<file path="src/rtl/mux8_pkg.sv">
// Shared types and helpers for the 8-requester round-robin mux scheduler.
package mux8_pkg;

  localparam int NUM_REQ = 8;
  localparam int SEL_W   = 3;
  localparam int CNT_W   = 4;

  typedef enum logic {
    IDLE  = 1'b0,
    GRANT = 1'b1
  } state_t;

  // Select lines are a straight binary encoding of the owner: {sel3,sel2,sel1}.
  function automatic logic [SEL_W-1:0] idx_to_sel(input logic [SEL_W-1:0] idx);
    return idx;
  endfunction

  function automatic logic [NUM_REQ-1:0] idx_to_onehot(input logic [SEL_W-1:0] idx);
    logic [NUM_REQ-1:0] oh;
    oh      = '0;
    oh[idx] = 1'b1;
    return oh;
  endfunction

endpackage

</file>
<file path="src/rtl/rr_pick8.sv">
// Combinational round-robin picker: lowest candidate index at or after ptr, wrapping 7->0.
module rr_pick8
  import mux8_pkg::*;
(
  input  logic [NUM_REQ-1:0] cand,
  input  logic [SEL_W-1:0]   ptr,
  output logic               hit,
  output logic [SEL_W-1:0]   idx
);

  logic [SEL_W-1:0] k;

  // Scan from the farthest offset back to ptr so the nearest candidate wins last.
  always_comb begin
    // NOTE: every output gets a default before any conditional write, so no latch is inferred.
    hit = 1'b0;
    idx = ptr;
    k   = ptr;
    for (int i = NUM_REQ - 1; i >= 0; i--) begin
      k = ptr + SEL_W'(i);
      if (cand[k]) begin
        hit = 1'b1;
        idx = k;
      end
    end
  end

endmodule

</file>
<file path="src/rtl/mux8_rr_scheduler.sv">
// Round-robin owner scheduler driving the select lines of an 8:1 mux tree, with bounded bursts.
module mux8_rr_scheduler
  import mux8_pkg::*;
#(
  parameter int BURST = 4
) (
  input  logic         clk,
  input  logic         rst_n,
  input  logic [7:0]   req,
  output logic [7:0]   gnt,
  output logic         sel1,
  output logic         sel2,
  output logic         sel3,
  output logic         valid
);

  localparam logic [CNT_W-1:0] BURST_C = CNT_W'(BURST);

  state_t             state_q, state_d;
  logic [SEL_W-1:0]   owner_q, owner_d;
  logic [SEL_W-1:0]   ptr_q, ptr_d;
  logic [CNT_W-1:0]   cnt_q, cnt_d;
  logic [NUM_REQ-1:0] gnt_q;
  logic               valid_q;

  logic [NUM_REQ-1:0] masked;
  logic [NUM_REQ-1:0] cand;
  logic [SEL_W-1:0]   next_idx;
  logic [SEL_W-1:0]   pick_ptr;
  logic [SEL_W-1:0]   pick_idx;
  logic               pick_hit;
  logic               in_grant;
  logic               release_own;
  logic               rotate;

  assign in_grant    = (state_q == GRANT);
  assign next_idx    = owner_q + SEL_W'(1);
  assign masked      = req & ~idx_to_onehot(owner_q);
  assign release_own = in_grant && !req[owner_q];
  assign rotate      = in_grant && req[owner_q] && (cnt_q == BURST_C) && (|masked);

  // A single picker serves both paths; only a forced rotation hides the current owner.
  assign cand     = rotate ? masked : req;
  assign pick_ptr = in_grant ? next_idx : ptr_q;

  rr_pick8 u_pick (
    .cand (cand),
    .ptr  (pick_ptr),
    .hit  (pick_hit),
    .idx  (pick_idx)
  );

  always_comb begin
    state_d = state_q;
    owner_d = owner_q;
    ptr_d   = ptr_q;
    cnt_d   = cnt_q;
    unique case (state_q)
      IDLE: begin
        if (pick_hit) begin
          state_d = GRANT;
          owner_d = pick_idx;
          cnt_d   = CNT_W'(1);
        end
      end
      GRANT: begin
        if (release_own) begin
          ptr_d = next_idx;
          if (pick_hit) begin
            owner_d = pick_idx;
            cnt_d   = CNT_W'(1);
          end else begin
            // Owner is kept so the select lines hold their last value while idle.
            state_d = IDLE;
          end
        end else if (rotate) begin
          ptr_d   = next_idx;
          owner_d = pick_idx;
          cnt_d   = CNT_W'(1);
        end else if (cnt_q != BURST_C) begin
          cnt_d = cnt_q + CNT_W'(1);
        end
      end
      default: state_d = IDLE;
    endcase
  end

  // NOTE: state registers use non-blocking assignments so every flop samples pre-edge values.
  always_ff @(posedge clk or negedge rst_n) begin
    if (!rst_n) begin
      state_q <= IDLE;
      owner_q <= '0;
      ptr_q   <= '0;
      cnt_q   <= '0;
      gnt_q   <= '0;
      valid_q <= 1'b0;
    end else begin
      state_q <= state_d;
      owner_q <= owner_d;
      ptr_q   <= ptr_d;
      cnt_q   <= cnt_d;
      gnt_q   <= (state_d == GRANT) ? idx_to_onehot(owner_d) : '0;
      valid_q <= (state_d == GRANT);
    end
  end

  assign gnt                = gnt_q;
  assign valid              = valid_q;
  assign {sel3, sel2, sel1} = idx_to_sel(owner_q);

endmodule

</file>
<file path="config.mk">
export PLATFORM = ihp-sg13g2
export DESIGN_NAME = mux8_rr_scheduler
export DESIGN_NICKNAME = d
export VERILOG_FILES = /design/src/rtl/mux8_pkg.sv /design/src/rtl/rr_pick8.sv /design/src/rtl/mux8_rr_scheduler.sv
export SDC_FILE = /design/constraint.sdc
export NUM_CORES = 1
export LEC_CHECK = 0
export ABC_AREA = 1
export BUFFER_PORTS_ARGS = -buffer_cell sg13g2_buf_4
export CORE_ASPECT_RATIO = 0.6
export CORE_MARGIN = 17
export CORE_UTILIZATION = 47
export CTS_CLUSTER_DIAMETER = 200
export DETAILED_ROUTE_END_ITERATION = 12
export GPL_ROUTABILITY_DRIVEN = 0
export GPL_TIMING_DRIVEN = 0
export HOLD_SLACK_MARGIN = 0.15
export PLACE_DENSITY_LB_ADDON = 0.3
export SLEW_MARGIN = 15
export SYNTH_ARGS = -nofsm -noshare
export SYNTH_HDL_FRONTEND = slang
export SYNTH_SLANG_ARGS = --single-unit
</file>
<file path="constraint.sdc">
create_clock -name clk -period 2.16 [get_ports clk]
set_input_delay 0.324 -clock clk [delete_from_list [all_inputs] [get_ports clk]]
set_output_delay 0.324 -clock clk [all_outputs]
set_load 0.02 [all_outputs]
</file>
---- After elaboration in Yosys (flattened, before gate mapping) ----
Cells that the tools add are included.
operators by class
  mux-type cells .......................... 55
  bitwise logic cells ..................... 3
  reductions and logical operators ........ 10
  equal/unequal tests ..................... 3
  add/sub/neg operators ................... 9
  $lt $le $gt $ge ......................... 12
operator list
  kind                                                   number
  2-to-1 mux 3 bit                                       14
  < comparator 3 x 4 -> 1 bit, second input constant     10
  binary-select mux 1 bit (select 3 bit)                 9
  2-to-1 mux 1 bit                                       21
  2-to-1 mux 4 bit                                       4
  2-to-1 mux 8 bit                                       2
  adder 3 bit, second input constant                     4
  bitwise AND 8 bit                                      1
  inverter 8 bit                                         1
  one-hot mux 4 bit (2 select lines)                     1
  OR reduction 8 bit                                     1
  adder 3 x 1 -> 3 bit, second input constant            2
  adder 3 x 2 -> 3 bit, second input constant            2
  demux 1 bit (select 3 bit)                             2
  >= comparator 3 x 1 -> 1 bit, second input constant    2
  logical AND 1 bit                                      6
  one-hot mux 3 bit (2 select lines)                     1
  adder 4 x 1 -> 4 bit, second input constant            1
  == test 4 x 3 -> 1 bit, second input constant          1
  inequality test 4 x 1 -> 1 bit, second input constant  1
  inequality test 4 x 3 -> 1 bit, second input constant  1
  one-hot mux 1 bit (2 select lines)                     1
  AND reduction 2 bit                                    1
  nonzero test 2 bit                                     1
  2 further kinds                                        2
storage, ports and cells
  bits in registers ....................... 19
  word-level logic and storage cells ...... 97

---- Longest topological paths before layout ----
Gate-level depths: netlist of the first run.
  depth after elaboration ................. 27
  mapped depth ............................ 29
  depth with buffers taken out ............ 29

---- Hierarchy ----
From an unflattened synthesis of the first run, not the netlist that was laid out.
second synthesis, totals
  cell total of the unflattened synthesis .. 302
  area, all modules ....................... 3507.2 um^2
modules (own cells, without submodules)
  module             times used  area each (um^2)  seq. area each (um^2)  cells an instance
  mux8_rr_scheduler  1           2286.1            930.8                  174
  rr_pick8           1           1221.1            0.0                    128

---- Worst setup path before layout of the first run ----
Ideal clock, no wire load.
  path kind ............................... register -> register
  start ................................... register owner_q[0]
  end ..................................... register gnt_q[3], in the netlist gnt[3]
  setup time .............................. 0.126 ns
  path buffers ............................ 3
  setup slack ............................. -0.019 ns
  cell stages (with the launch flop) ...... 23
  arrival ................................. 2.053 ns
  path through ............................ dfrbpq_1 > buf_8 > xnor2_1 > a21o_1 > buf_2 > inv_2 > nor2_1 > nor2_1 > inv_1 > nand3_1 > nand2_1 > nor2_1 > nor2_2 > inv_2 > nor3_2 > nand3_1 > buf_4 > a21oi_2 > a21oi_1 > nand2_2 > nand2_2 > nor2_2 > nor2b_1
between the ends
  elaborated cells between the ends (all ways) .. 70
  those cells by class .................... 8 x add/sub; 4 x order compare; 48 x mux; 2 x bitwise; 8 x reduce/logical
RTL lines
  item                                                                                               RTL line                                          source
  from (decl)                                                                                        mux8_rr_scheduler.sv:20                           logic [SEL_W-1:0] owner_q, owner_d;
  from (signal assigned)                                                                             mux8_rr_scheduler.sv:99                           owner_q <= owner_d;
  < comparator 3 x 4 -> 1 bit (implied by the code) or >= comparator 3 x 1 -> 1 bit (tied branches)  mux8_pkg.sv:21                                    oh[idx] = 1'b1;
  logical AND 1 bit (implied by the code)                                                            mux8_pkg.sv:21
  2-to-1 mux 1 bit (implied by the code)                                                             mux8_pkg.sv:21
  demux 1 bit (select 3 bit)                                                                         mux8_pkg.sv:21
  inverter 8 bit                                                                                     mux8_rr_scheduler.sv:38                           assign masked = req & ~idx_to_onehot(owner_q);
  bitwise AND 8 bit                                                                                  mux8_rr_scheduler.sv:38
  OR reduction 8 bit                                                                                 mux8_rr_scheduler.sv:40                           assign rotate = in_grant && req[owner_q] && (cnt_q == BURST_C) && (|masked);
  logical AND 1 bit                                                                                  mux8_rr_scheduler.sv:40
  2-to-1 mux 8 bit                                                                                   mux8_rr_scheduler.sv:43                           assign cand = rotate ? masked : req;
  binary-select mux 1 bit (select 3 bit)                                                             rr_pick8.sv:21                                    if (cand[k]) begin
  2-to-1 mux 1 bit (implied by the code)                                                             rr_pick8.sv:21
  2-to-1 mux 1 bit (8 in a row)                                                                      rr_pick8.sv:21
  2-to-1 mux 1 bit                                                                                   mux8_rr_scheduler.sv:60, mux8_rr_scheduler.sv:69
  2-to-1 mux 1 bit                                                                                   mux8_rr_scheduler.sv:67                           if (release_own) begin
  one-hot mux 1 bit (2 select lines) *                                                               mux8_rr_scheduler.sv:58                           unique case (state_q)
  named net state_d                                                                                  mux8_rr_scheduler.sv:19                           state_t state_q, state_d;
  2-to-1 mux 8 bit *                                                                                 mux8_rr_scheduler.sv:102                          gnt_q <= (state_d == GRANT) ? idx_to_onehot(owner_d) : '0;
  to (signal assigned)                                                                               mux8_rr_scheduler.sv:102
  to (decl)                                                                                          mux8_rr_scheduler.sv:23                           logic [NUM_REQ-1:0] gnt_q;
The timed path passes the listed nets; every way through them passes the cells marked *. The select of a mux whose other input is x is not followed.
A chain may end at the register's enable or synchronous reset.

---- Final worst setup path of the first run ----
  start ................................... register owner_q[0]
  end ..................................... register gnt_q[3], in the netlist gnt[3]
between the ends
  cells in the longest elaborated chain, start to end .. 27
  elaborated cells between the ends (all ways) .. 70
  those cells by class .................... 8 x add/sub; 4 x order compare; 48 x mux; 2 x bitwise; 8 x reduce/logical
ends and longest elaborated chain
  item                                                                                               RTL line
  < comparator 3 x 4 -> 1 bit (implied by the code) or >= comparator 3 x 1 -> 1 bit (tied branches)  mux8_pkg.sv:21
  logical AND 1 bit (implied by the code)                                                            mux8_pkg.sv:21
  2-to-1 mux 1 bit (implied by the code)                                                             mux8_pkg.sv:21
  demux 1 bit (select 3 bit)                                                                         mux8_pkg.sv:21
  inverter 8 bit                                                                                     mux8_rr_scheduler.sv:38
  bitwise AND 8 bit                                                                                  mux8_rr_scheduler.sv:38
  OR reduction 8 bit                                                                                 mux8_rr_scheduler.sv:40
  logical AND 1 bit                                                                                  mux8_rr_scheduler.sv:40
  [11 not listed]                                                                                    --
  2-to-1 mux 3 bit (on tied branches)                                                                mux8_rr_scheduler.sv:76, mux8_rr_scheduler.sv:60, mux8_rr_scheduler.sv:69
  2-to-1 mux 3 bit                                                                                   mux8_rr_scheduler.sv:67
  one-hot mux 3 bit (2 select lines)                                                                 mux8_rr_scheduler.sv:58
  < comparator 3 x 4 -> 1 bit (implied by the code) or >= comparator 3 x 1 -> 1 bit (tied branches)  mux8_pkg.sv:21
  logical AND 1 bit (implied by the code)                                                            mux8_pkg.sv:21
  2-to-1 mux 1 bit (implied by the code)                                                             mux8_pkg.sv:21
  demux 1 bit (select 3 bit)                                                                         mux8_pkg.sv:21
  2-to-1 mux 8 bit *                                                                                 mux8_rr_scheduler.sv:102
Mark *: on every way between the ends. The rest lies on a longest branch, timed or not. The select of a mux whose other input is x is not followed.

==> summary.md, run 1 <==
| Metric | Value |
|---|---|
| Via Count | `between 2k and 2.5k` |
| Core region area | `about 6400 um^2` |
| Root Driver | `buf_4` |
| Worst Setup Path Type | `flop to flop` |
| Vias per std cell | `5.723` |
| Wire per inst | `roughly 21 um` |
| CTS Sinks | `19` |
| Detailed placer's ending HPWL | `5633 um` |
| Mapped cell area | `3219 um^2` |
| Die Span Y | `about 100 um` |
| Headroom to the max-slew limit | `between 80% and 90%` |
| Tap cells | `0` |
| Worst skew pair latency | `180 ps` |
| Starting density of the core | `between 50% and 60%` |
| Synth cell types | `28` |
| Arrival @ worst endpoint | `about 2600 ps` |
| MaxCap Viol Count | `0` |
| Crit path launch type | `flop` |
| Slack of the critical path | `-394.3 ps` |
| Max-fanout violation count | `0` |
| Failing checks | `negative setup slack` |
| Grt total ovfl | `0` |
| Vias in the first global route | `about 2k` |
| Routed Antenna Nets | `0` |
| Register area share after synthesis | `28.92%` |
| Ys flop type | `dfrbpq_1` |
| Multi-input logic area | `approximately 2100 um^2` |
| Fin. max-slew vios | `0` |
| Clk buf depth | `2` |
| CP max stage cell | `nand3_1` |
| CTS tree | `built` |
| H-tree level count | `2` |
| Pin count of the biggest net entering global routing | `9` |
| Iteration-0 DRC Markers | `approximately 120` |
| DIE AREA | `around 14000 um^2` |
| Final worst-path cycle share | `118.3%` |
| Hold Crit Class | `flop to flop` |
| Status | `finished with violations` |
| Fin nets | `~370` |
| Worst-Margin Slew | `approximately 260 ps` |
| Syn Nets | `around 300` |
| CP max FO | `8` |
| Worst setup EP type | `flop` |
| Syn Area/Cell | `~11 um^2` |
| 1st-pass router iterations | `4` |
| Register area | `between 900 and 1000 um^2` |
| Gr usage total | `7.563%` |
| Ys Warns | `1` |
| Fmax | `391.5 MHz` |
| Yosys reg bits | `19` |
| Synthesis-to-layout area growth | `31.57%` |
| I/O pin count | `22` |
| Fin area | `roughly 4200 um^2` |
| Share of cells above drive strength 1 | `between 30% and 40%` |
| DR WL Metal3 | `around 3800 um` |
| Residual DRC | `0` |
| Final wirelength | `7657 um` |
| Final setup violation count | `14` |
| Count of final hold-check violations | `0` |
| CP top delay family | `simple AND/OR/NAND/NOR gates` |
| Metal2 wire length | `between 3000 and 4000 um` |
| CP peak stage delay | `around 230 ps` |
| Core Rows | `16` |
| Crit path buf inv count | `4` |
| Clock skew | `about 6.5 ps` |
| Port Buf Inserts | `21` |
| Fillers | `around 330` |
| Req. time, crit path | `about 2200 ps` |
| First-pass GRT wire length | `roughly 12000 um` |
| Placed cell area | `between 3000 and 4000 um^2` |
| Antenna violations before repair | `0` |
| # diodes | `0` |
| CTS buffer count | `5` |
| RSZ-0062 raised after global routing | `yes` |
| Clock Pin Slew Worst Setup and Hold Paths | `roughly 50 ps` |
| Mapped Cells | `roughly 290` |
| Post-CTS Hold Buffers | `0` |
| Crit path time final | `2554 ps` |
| DR WL Metal4 | `approximately 220 um` |
| Die width | `roughly 140 um` |
layer usage:
layer,share of wire (%),up-vias,GRT usage (%)
Metal5,0,-,0
Metal1,-,1088,-
Metal4,2.8,0,0
Metal3,49,57,13.70
Metal2,48,944,16.90
what timing repair did:
item                       4_1_cts  5_1_grt
setup buffers                   30        9
pin swaps                       29       24
resized for setup               36       21
setup endpoints to repair       16       16
hold endpoints to repair         0        0
cell families (layout without fill, tap and decap cells):
kind of cell    count (synthesis)  in the layout  synth area share (%)
compound gates                 38             38                 11.72
xor+xnor                        6              6                 2.706
buf+inv                        43            120                 9.245
simple gates                  182            182                 47.41
flops                          19             19                 28.92
cell usage in the layout, fill, tap and decap left out:
master,instances
nand2_1,50
nand3_1,42
buf_1,41
inv_1,29
buf_4,29
nor2_1,28
nand2_2,23
o21ai_1,21
dfrbpq_1,16
nor2_2,15
a21oi_1,9
buf_2,8
inv_2,8
nor2b_2,8
xnor2_1,5
nor3_2,5
a21oi_2,5
buf_8,3
a21o_1,3
nand2b_1,3
dfrbpq_2,3
buf_16,2
xor2_1,1
nand4_1,1
nor4_1,1
nand2b_2,1
and3_1,1
nand3b_1,1
and2_1,1
nor2b_1,1
nor3_1,1
registers in the layout (all words and copies together), names as in the netlist:
register,flops
gnt,8
cnt_q,4
owner_q,3
ptr_q,3
valid,1
cell usage after synthesis (4+ instances only):
master / number / area share, %
xnor2_1: 5 / 2.3
nand2_2: 6 / 2.0
a21oi_1: 10 / 2.8
o21ai_1: 21 / 5.9
dfrbpq_1: 19 / 29
nor2b_1: 9 / 2.5
inv_1: 33 / 5.6
nand3_1: 42 / 12
nor2_1: 36 / 8.1
a21oi_2: 4 / 1.8
nor2_2: 7 / 2.4
nand2_1: 67 / 15
area by class of cell:
class | count | share of cell area (%)
clock inverter | 1 | 0.1285
timing repair buffer | 69 | 18.17
inverter | 36 | 4.970
buffer | 7 | 2.271
multi-input combinational | 226 | 50.30
sequential | 19 | 22.11
clock buffer | 7 | 2.057
worst paths after layout:
| kind | start | end | slack, ps | cells after the start |
|---|---|---|---|---|
| max | owner_q[0] | gnt[3] | -390 | 25 |
| min | cnt_q[2] | cnt_q[2] | 290 | 2 |
| max reg2reg | owner_q[0] | gnt[3] | -390 | 25 |
| min reg2reg | cnt_q[2] | cnt_q[2] | 290 | 2 |
| max in group asynchronous | rst_n | gnt[0] | 1390 | 3 |
| min in group asynchronous | rst_n | valid | 470 | 2 |
per-stage QoR:
step / worst slack, ps / TNS, ps / util, % / hold WS, ps / std cells
floorplan: 10.74 / 0 / - / 267.6 / 288
CTS: -260.5 / -2357 / 63.49 / 295.5 / 356
global route: -573.5 / -6939 / 66.01 / 323.5 / 365
global placement: -482.2 / -5005 / 54.95 / 284.4 / 309
finish: -394.3 / -4218 / 66.01 / 286.8 / 365
detailed placement: -680.6 / -7897 / 55.97 / 282.5 / 318
worst min-delay path, stage by stage, from the launching register on:
cell      delay [ps]
dfrbpq_1         180
nand2_1           40
o21ai_1           40
Power of run 1 is left out: the tool's default activity adds up to more than one toggle a clock period on the data nets, which glitch-free logic cannot reach.
==> run 2, diff against run 1 <==
CORE_UTILIZATION = 50   (was 47)
==> run 2 against run 1 <==
Net effect: the run still ends with negative setup slack unresolved; non-clock buffer count rose by 12; maximum frequency rose by 2.0%; worst hold slack improved by 22 ps; sequential share of layout area fell by 0.55 points; critical path depth rose by 2; utilization rose by 8.2 points; via count rose by 7.7%; register-to-register slack improved by 50 ps; largest cell class unchanged; highest routed layer is now Metal5.
==> summary.md, run 2 (synthesized netlist as in run 1, its figures left out) <==
| Metric | Value |
|---|---|
| Max reg flops | `8 (unchanged)` |
| Die Span Y | `96.15 um (was 98.10 um)` |
| Pin count of the biggest net entering global routing | `9 (unchanged)` |
| Hold Crit Class | `flop to flop (unchanged)` |
| Most common cell after layout, fill and taps aside | `buf_1 (was nand2_1)` |
| Core Rows | `15 (was 16)` |
| Status | `finished with violations (unchanged)` |
| Tap cells | `0 (unchanged)` |
| Core Util, Final | `74.20% (was 66.01%)` |
| Routed Antenna Nets | `0 (unchanged)` |
| RSZ-0062 raised after global routing | `yes (unchanged)` |
| Fin nets | `386 (was 374)` |
| Share of cells above drive strength 1 | `32.63% (was 30.14%)` |
| Final setup violation count | `16 (was 14)` |
| Hold Path End | `cnt_q[2] (unchanged)` |
| Core region area | `5851 um^2 (was 6416 um^2)` |
| Reg-to-Reg Start | `owner_q[0] (unchanged)` |
| 1st-pass router iterations | `4 (unchanged)` |
| Clock Pin Slew Worst Setup and Hold Paths | `40 ps (was 50 ps)` |
| Port Buf Inserts | `21 (unchanged)` |
| CP max FO | `7 (was 8)` |
| Metal2 wire length | `3928 um (was 3686 um)` |
| Residual DRC | `0 (unchanged)` |
| Vias in the first global route | `2138 (was 2059)` |
| Vias per std cell | `5.966 (was 5.723)` |
| Hold path depth | `2 (unchanged)` |
| Grt total ovfl | `0 (unchanged)` |
| Detailed placer's ending HPWL | `5758 um (was 5633 um)` |
| Max-fanout violation count | `0 (unchanged)` |
| Final wirelength | `8437 um (was 7657 um)` |
| Iteration-0 DRC Markers | `289 (was 124)` |
| Die width | `137.6 um (was 140.8 um)` |
| Flop2flop setup slack | `-340 ps (was -390 ps)` |
| Wire per inst | `22.38 um (was 20.98 um)` |
| DR WL Metal3 | `3797 um (was 3753 um)` |
| Crit path launch type | `flop (unchanged)` |
| Worst Setup Path Type | `flop to flop (unchanged)` |
| MaxCap Viol Count | `0 (unchanged)` |
| Antenna violations before repair | `0 (unchanged)` |
| Via Count | `2249 (was 2089)` |
| Reg-to-reg critical path endpoint | `gnt[6] (was gnt[3])` |
| Starting density of the core | `55.01% (was 50.17%)` |
| I/O pin count | `22 (unchanged)` |
| Headroom to the max-slew limit | `90.94% (was 89.66%)` |
| # diodes | `0 (unchanged)` |
| DIE AREA | `13230 um^2 (was 13820 um^2)` |
| Fillers | `255 (was 332)` |
| DR WL Metal4 | `697 um (was 217 um)` |
| Min-delay src | `cnt_q[2] (unchanged)` |
| Crit path time final | `2505 ps (was 2554 ps)` |
| Uppermost layer routed | `Metal5 (was Metal4)` |
| Failing checks | `negative setup slack (unchanged)` |
| Arrival @ worst endpoint | `2570 ps (was 2620 ps)` |
| Worst-Margin Slew | `227.1 ps (was 259.1 ps)` |
| Worst skew pair latency | `190 ps (was 180 ps)` |
| Gr usage total | `7.967% (was 7.563%)` |
| Count of final hold-check violations | `0 (unchanged)` |
| CTS tree | `built (unchanged)` |
| Clock skew | `2.352 ps (was 6.480 ps)` |
| Synthesis-to-layout area growth | `34.89% (was 31.57%)` |
| Fmax | `399.3 MHz (was 391.5 MHz)` |
| Most frequent cells in the layout | `50 x buf_1, 42 x nand3_1, 40 x nand2_2 (was 50 x nand2_1, 42 x nand3_1, 41 x buf_1)` |
| Slack of the critical path | `-344.6 ps (was -394.3 ps)` |
| Clk buf depth | `2 (unchanged)` |
| FF-to-FF path depth | `27 (was 25)` |
| H-tree level count | `2 (unchanged)` |
| Req. time, crit path | `2220 ps (about the same)` |
| Fin. max-slew vios | `0 (unchanged)` |
| Final worst-path cycle share | `116.0% (was 118.3%)` |
| CTS Sinks | `19 (unchanged)` |
| CTS buffer count | `5 (unchanged)` |
| Root Driver | `buf_4 (unchanged)` |
| First-pass GRT wire length | `12380 um (was 12070 um)` |
| Worst setup EP type | `flop (unchanged)` |
-- run 2: changes by cell type in the layout (fill, tap and decap cells not counted), sizes merged --
cell,delta
buf,+12
-- run 2: layout make-up --
class	count	area, um^2	share of cell area (%)
multi-input cells	226	2177	50.15
inverters	36	206.8	4.764
clock inverters	1	5.443	0.1254
plain buffers	6	72.58	1.672
repair buffers	82	856.4	19.72
flip-flops and latches	19	936.2	21.56
clock buffers	7	87.09	2.006
-- run 2: stage by stage --
step / hold WS (ps) / cell area, um^2 / worst slack [ps] / setup TNS (ps) / std cells
floorplan: 267.6 / 3221 / 10.74 / 0 / 288
global placement: 282.9 / 3525 / -425.6 / -3991 / 309
detailed placement: 287.2 / 3591 / -750.8 / -8604 / 318
CTS: 305.7 / 4026 / -233.5 / -1879 / 354
global route: 332.4 / 4342 / -523.1 / -6324 / 377
finish: 309.2 / 4342 / -344.6 / -3675 / 377
-- run 2: how the worst max path moves through the flow --
stage,start,to,cells past startpoint
floorplan,owner_q[1],gnt[3],24
global placement,owner_q[1],gnt[0],22
detailed placement,owner_q[0],gnt[0],26
CTS,owner_q[0],gnt[1],20
global route,owner_q[0],gnt[6],27
finish,owner_q[0],gnt[6],27
-- run 2: worst max-delay path, stage by stage (launching register included) --
cell      delay (ps)
dfrbpq_2         220
buf_8             90
buf_16            70
nor3_2           110
nand2_2           70
nand3_1           50
nor2_2            60
nor2_2            80
nand3_1          120
buf_4            120
nand2_1           50
nand2_2           60
nand2_1           50
nand2_2           80
nand2_1           70
nand2_2           70
nand2_1           50
o21ai_1           80
nor3_1           120
nand3_1          120
buf_4            100
a21oi_2          100
buf_1            110
a21oi_2           30
nand2_2           70
nand2_2           80
nor2_2            70
nor2b_1          100
-- run 2: layer usage --
metal | GRT usage [%] | vias up
Metal5 | 0 | -
Metal3 | 13.96 | 134
Metal4 | 0.2878 | 2
Metal2 | 18.20 | 1001
Metal1 | - | 1112
-- run 2: repair_timing --
| item | in CTS | in global routing |
|---|---|---|
| endpoints found under the setup margin | 16 | 16 |
| cloned | 0 | 0 |
| resized for setup | 30 | 39 |
| pin swaps | 28 | 33 |
| hold buffers | 0 | 0 |
| setup buffers | 28 | 27 |
| endpoints found under the hold margin | 0 | 0 |
Power of run 2 is left out for the same reason.
==> run 3, diff against run 2 <==
CELL_PAD_IN_SITES_DETAIL_PLACEMENT = 0   (was unset)
CELL_PAD_IN_SITES_GLOBAL_PLACEMENT = 2   (was unset)
CORE_UTILIZATION = 32   (was 50)
==> run 3 against run 2 <==
Net effect: the flow still finishes with violations (negative setup slack); via count shrank 9.9%; cell area shrank 1.3%; register-to-register slack gained 60 ps; critical path depth shrank 1; utilization shrank 30 points; count of clock-buffer cells in the layout is the same; worst hold slack lost 17 ps; critical endpoint is now gnt[1].
==> summary.md, run 3 (synthesized netlist as in run 1, its figures left out) <==
| Metric | Value |
|---|---|
| Clk buf depth | `2 (unchanged)` |
| Arrival @ worst endpoint | `2500 ps (was 2570 ps)` |
| # diodes | `0 (unchanged)` |
| Clock Pin Slew Worst Setup and Hold Paths | `50 ps (was 40 ps)` |
| Crit path launch type | `flop (unchanged)` |
| Wire per inst | `20.47 um (was 22.38 um)` |
| Core Util, Final | `43.92% (was 74.20%)` |
| CP max FO | `5 (was 7)` |
| Final setup violation count | `14 (was 16)` |
| Metal2 wire length | `3381 um (was 3928 um)` |
| Pin count of the biggest net entering global routing | `9 (unchanged)` |
| Clock skew | `7.992 ps (was 2.352 ps)` |
| Residual DRC | `0 (unchanged)` |
| Req. time, crit path | `2220 ps (about the same)` |
| Worst setup EP type | `flop (unchanged)` |
| Final worst-path cycle share | `113.1% (was 116.0%)` |
| CTS Sinks | `19 (unchanged)` |
| Iteration-0 DRC Markers | `97 (was 289)` |
| Max reg flops | `8 (unchanged)` |
| Headroom to the max-slew limit | `91.05% (was 90.94%)` |
| Pre-CTS setup slack | `-730.1 ps (was -750.8 ps)` |
| First-pass GRT wire length | `12240 um (was 12380 um)` |
| Root Driver | `buf_4 (unchanged)` |
| Via Count | `2026 (was 2249)` |
| 1st-pass router iterations | `4 (unchanged)` |
| Core region area | `9761 um^2 (was 5851 um^2)` |
| DR WL Metal3 | `4094 um (was 3797 um)` |
| Fmax | `409.5 MHz (was 399.3 MHz)` |
| Starting density of the core | `32.97% (was 55.01%)` |
| Flop2flop setup slack | `-280 ps (was -340 ps)` |
| Slack of the critical path | `-282.2 ps (was -344.6 ps)` |
| Most frequent cells in the layout | `45 x buf_1, 42 x nand3_1, 41 x nand2_1 (was 50 x buf_1, 42 x nand3_1, 40 x nand2_2)` |
| Worst Setup Path Type | `flop to flop (unchanged)` |
| CTS buffer count | `5 (unchanged)` |
| Routed Antenna Nets | `0 (unchanged)` |
| Count of final hold-check violations | `0 (unchanged)` |
| Hold Crit Class | `flop to flop (unchanged)` |
| Die width | `163.5 um (was 137.6 um)` |
| Crit path time final | `2442 ps (was 2505 ps)` |
| I/O pin count | `22 (unchanged)` |
| Synthesis-to-layout area growth | `33.20% (was 34.89%)` |
| Detailed placer's ending HPWL | `5904 um (was 5758 um)` |
| Worst-Margin Slew | `224.5 ps (was 227.1 ps)` |
| H-tree level count | `2 (unchanged)` |
| Critical path's most frequent cell | `nand2_2 (unchanged)` |
| Tap cells | `0 (unchanged)` |
| Vias in the first global route | `2144 (was 2138)` |
| CP top delay family | `simple AND/OR/NAND/NOR gates (unchanged)` |
| DIE AREA | `18260 um^2 (was 13230 um^2)` |
| Crit path buf inv count | `5 (unchanged)` |
| Failing checks | `negative setup slack (unchanged)` |
| DR WL Metal4 | `120 um (was 697 um)` |
| Worst skew pair latency | `190 ps (about the same)` |
| Antenna violations before repair | `0 (unchanged)` |
| Fin nets | `380 (was 386)` |
| Port Buf Inserts | `21 (unchanged)` |
| Grt total ovfl | `0 (unchanged)` |
| Most common cell after layout, fill and taps aside | `buf_1 (unchanged)` |
| Final wirelength | `7596 um (was 8437 um)` |
| CTS tree | `built (unchanged)` |
| Vias per std cell | `5.461 (was 5.966)` |
| Die Span Y | `111.7 um (was 96.15 um)` |
| CP max stage cell | `dfrbpq_2 (unchanged)` |
| Gr usage total | `5.721% (was 7.967%)` |
| Fin. max-slew vios | `0 (unchanged)` |
| MaxCap Viol Count | `0 (unchanged)` |
| Status | `finished with violations (unchanged)` |
| Max-fanout violation count | `0 (unchanged)` |
| Share of cells above drive strength 1 | `31.27% (was 32.63%)` |
| Core Rows | `20 (was 15)` |
| CP peak stage delay | `210 ps (was 220 ps)` |
| RSZ-0062 raised after global routing | `yes (unchanged)` |
run 3: cell count changes in the layout (fill, tap and decap cells not counted), sizes merged:
cell / previous run / this run
buf: 95 / 89
run 3: tightest hold or removal path, stage by stage (launching register included):
cell and delay, ps:
dfrbpq_1 190, nand2_1 40, o21ai_1 40
run 3: area by class of cell:
| type | instances | area [um^2] |
|---|---|---|
| Multi-Input combinational cell | 226 | 2145 |
| Clock inverter | 1 | 5.443 |
| Sequential cell | 19 | 936.2 |
| Inverter | 36 | 210.5 |
| Clock buffer | 7 | 87.09 |
| Buffer | 6 | 88.91 |
| Fill cell | 648 | 5474 |
| Timing Repair Buffer | 76 | 814.7 |
run 3: repair_timing:
item                       4_1_cts  5_1_grt
pin swaps                       21       34
gates resized for setup         47       15
setup buffers                   30       17
setup endpoints to repair       16       16
hold buffers                     0        0
run 3: path summary, 6_finish.rpt:
path | from | to | cells past startpoint
hold reg to reg | cnt_q[2] | cnt_q[2] | 2
hold / removal | cnt_q[2] | cnt_q[2] | 2
setup reg to reg | owner_q[0] | gnt[1] | 26
setup / recovery | owner_q[0] | gnt[1] | 26
max in group asynchronous | rst_n | gnt[4] | 4
min in group asynchronous | rst_n | owner_q[0] | 2
run 3: through the flow:
| stage | std cells | hold WS [ps] | instance area, um^2 | setup TNS [ps] |
|---|---|---|---|---|
| after global placement | 309 | 277.5 | 3525 | -7896 |
| after global routing | 371 | 310.2 | 4287 | -6415 |
| after detailed placement | 318 | 282.7 | 3591 | -9026 |
| after CTS | 355 | 295.3 | 4126 | -2660 |
| after floorplan | 288 | 267.6 | 3221 | 0 |
| final | 371 | 292.0 | 4287 | -2872 |
run 3: layer usage:
| metal | share of wire, % | global-route usage (%) |
|---|---|---|
| Metal5 | 0 | 0 |
| Metal2 | 45 | 11.22 |
| Metal4 | 1.6 | 0.02539 |
| Metal3 | 54 | 11.50 |
Power of run 3 is left out for the same reason.
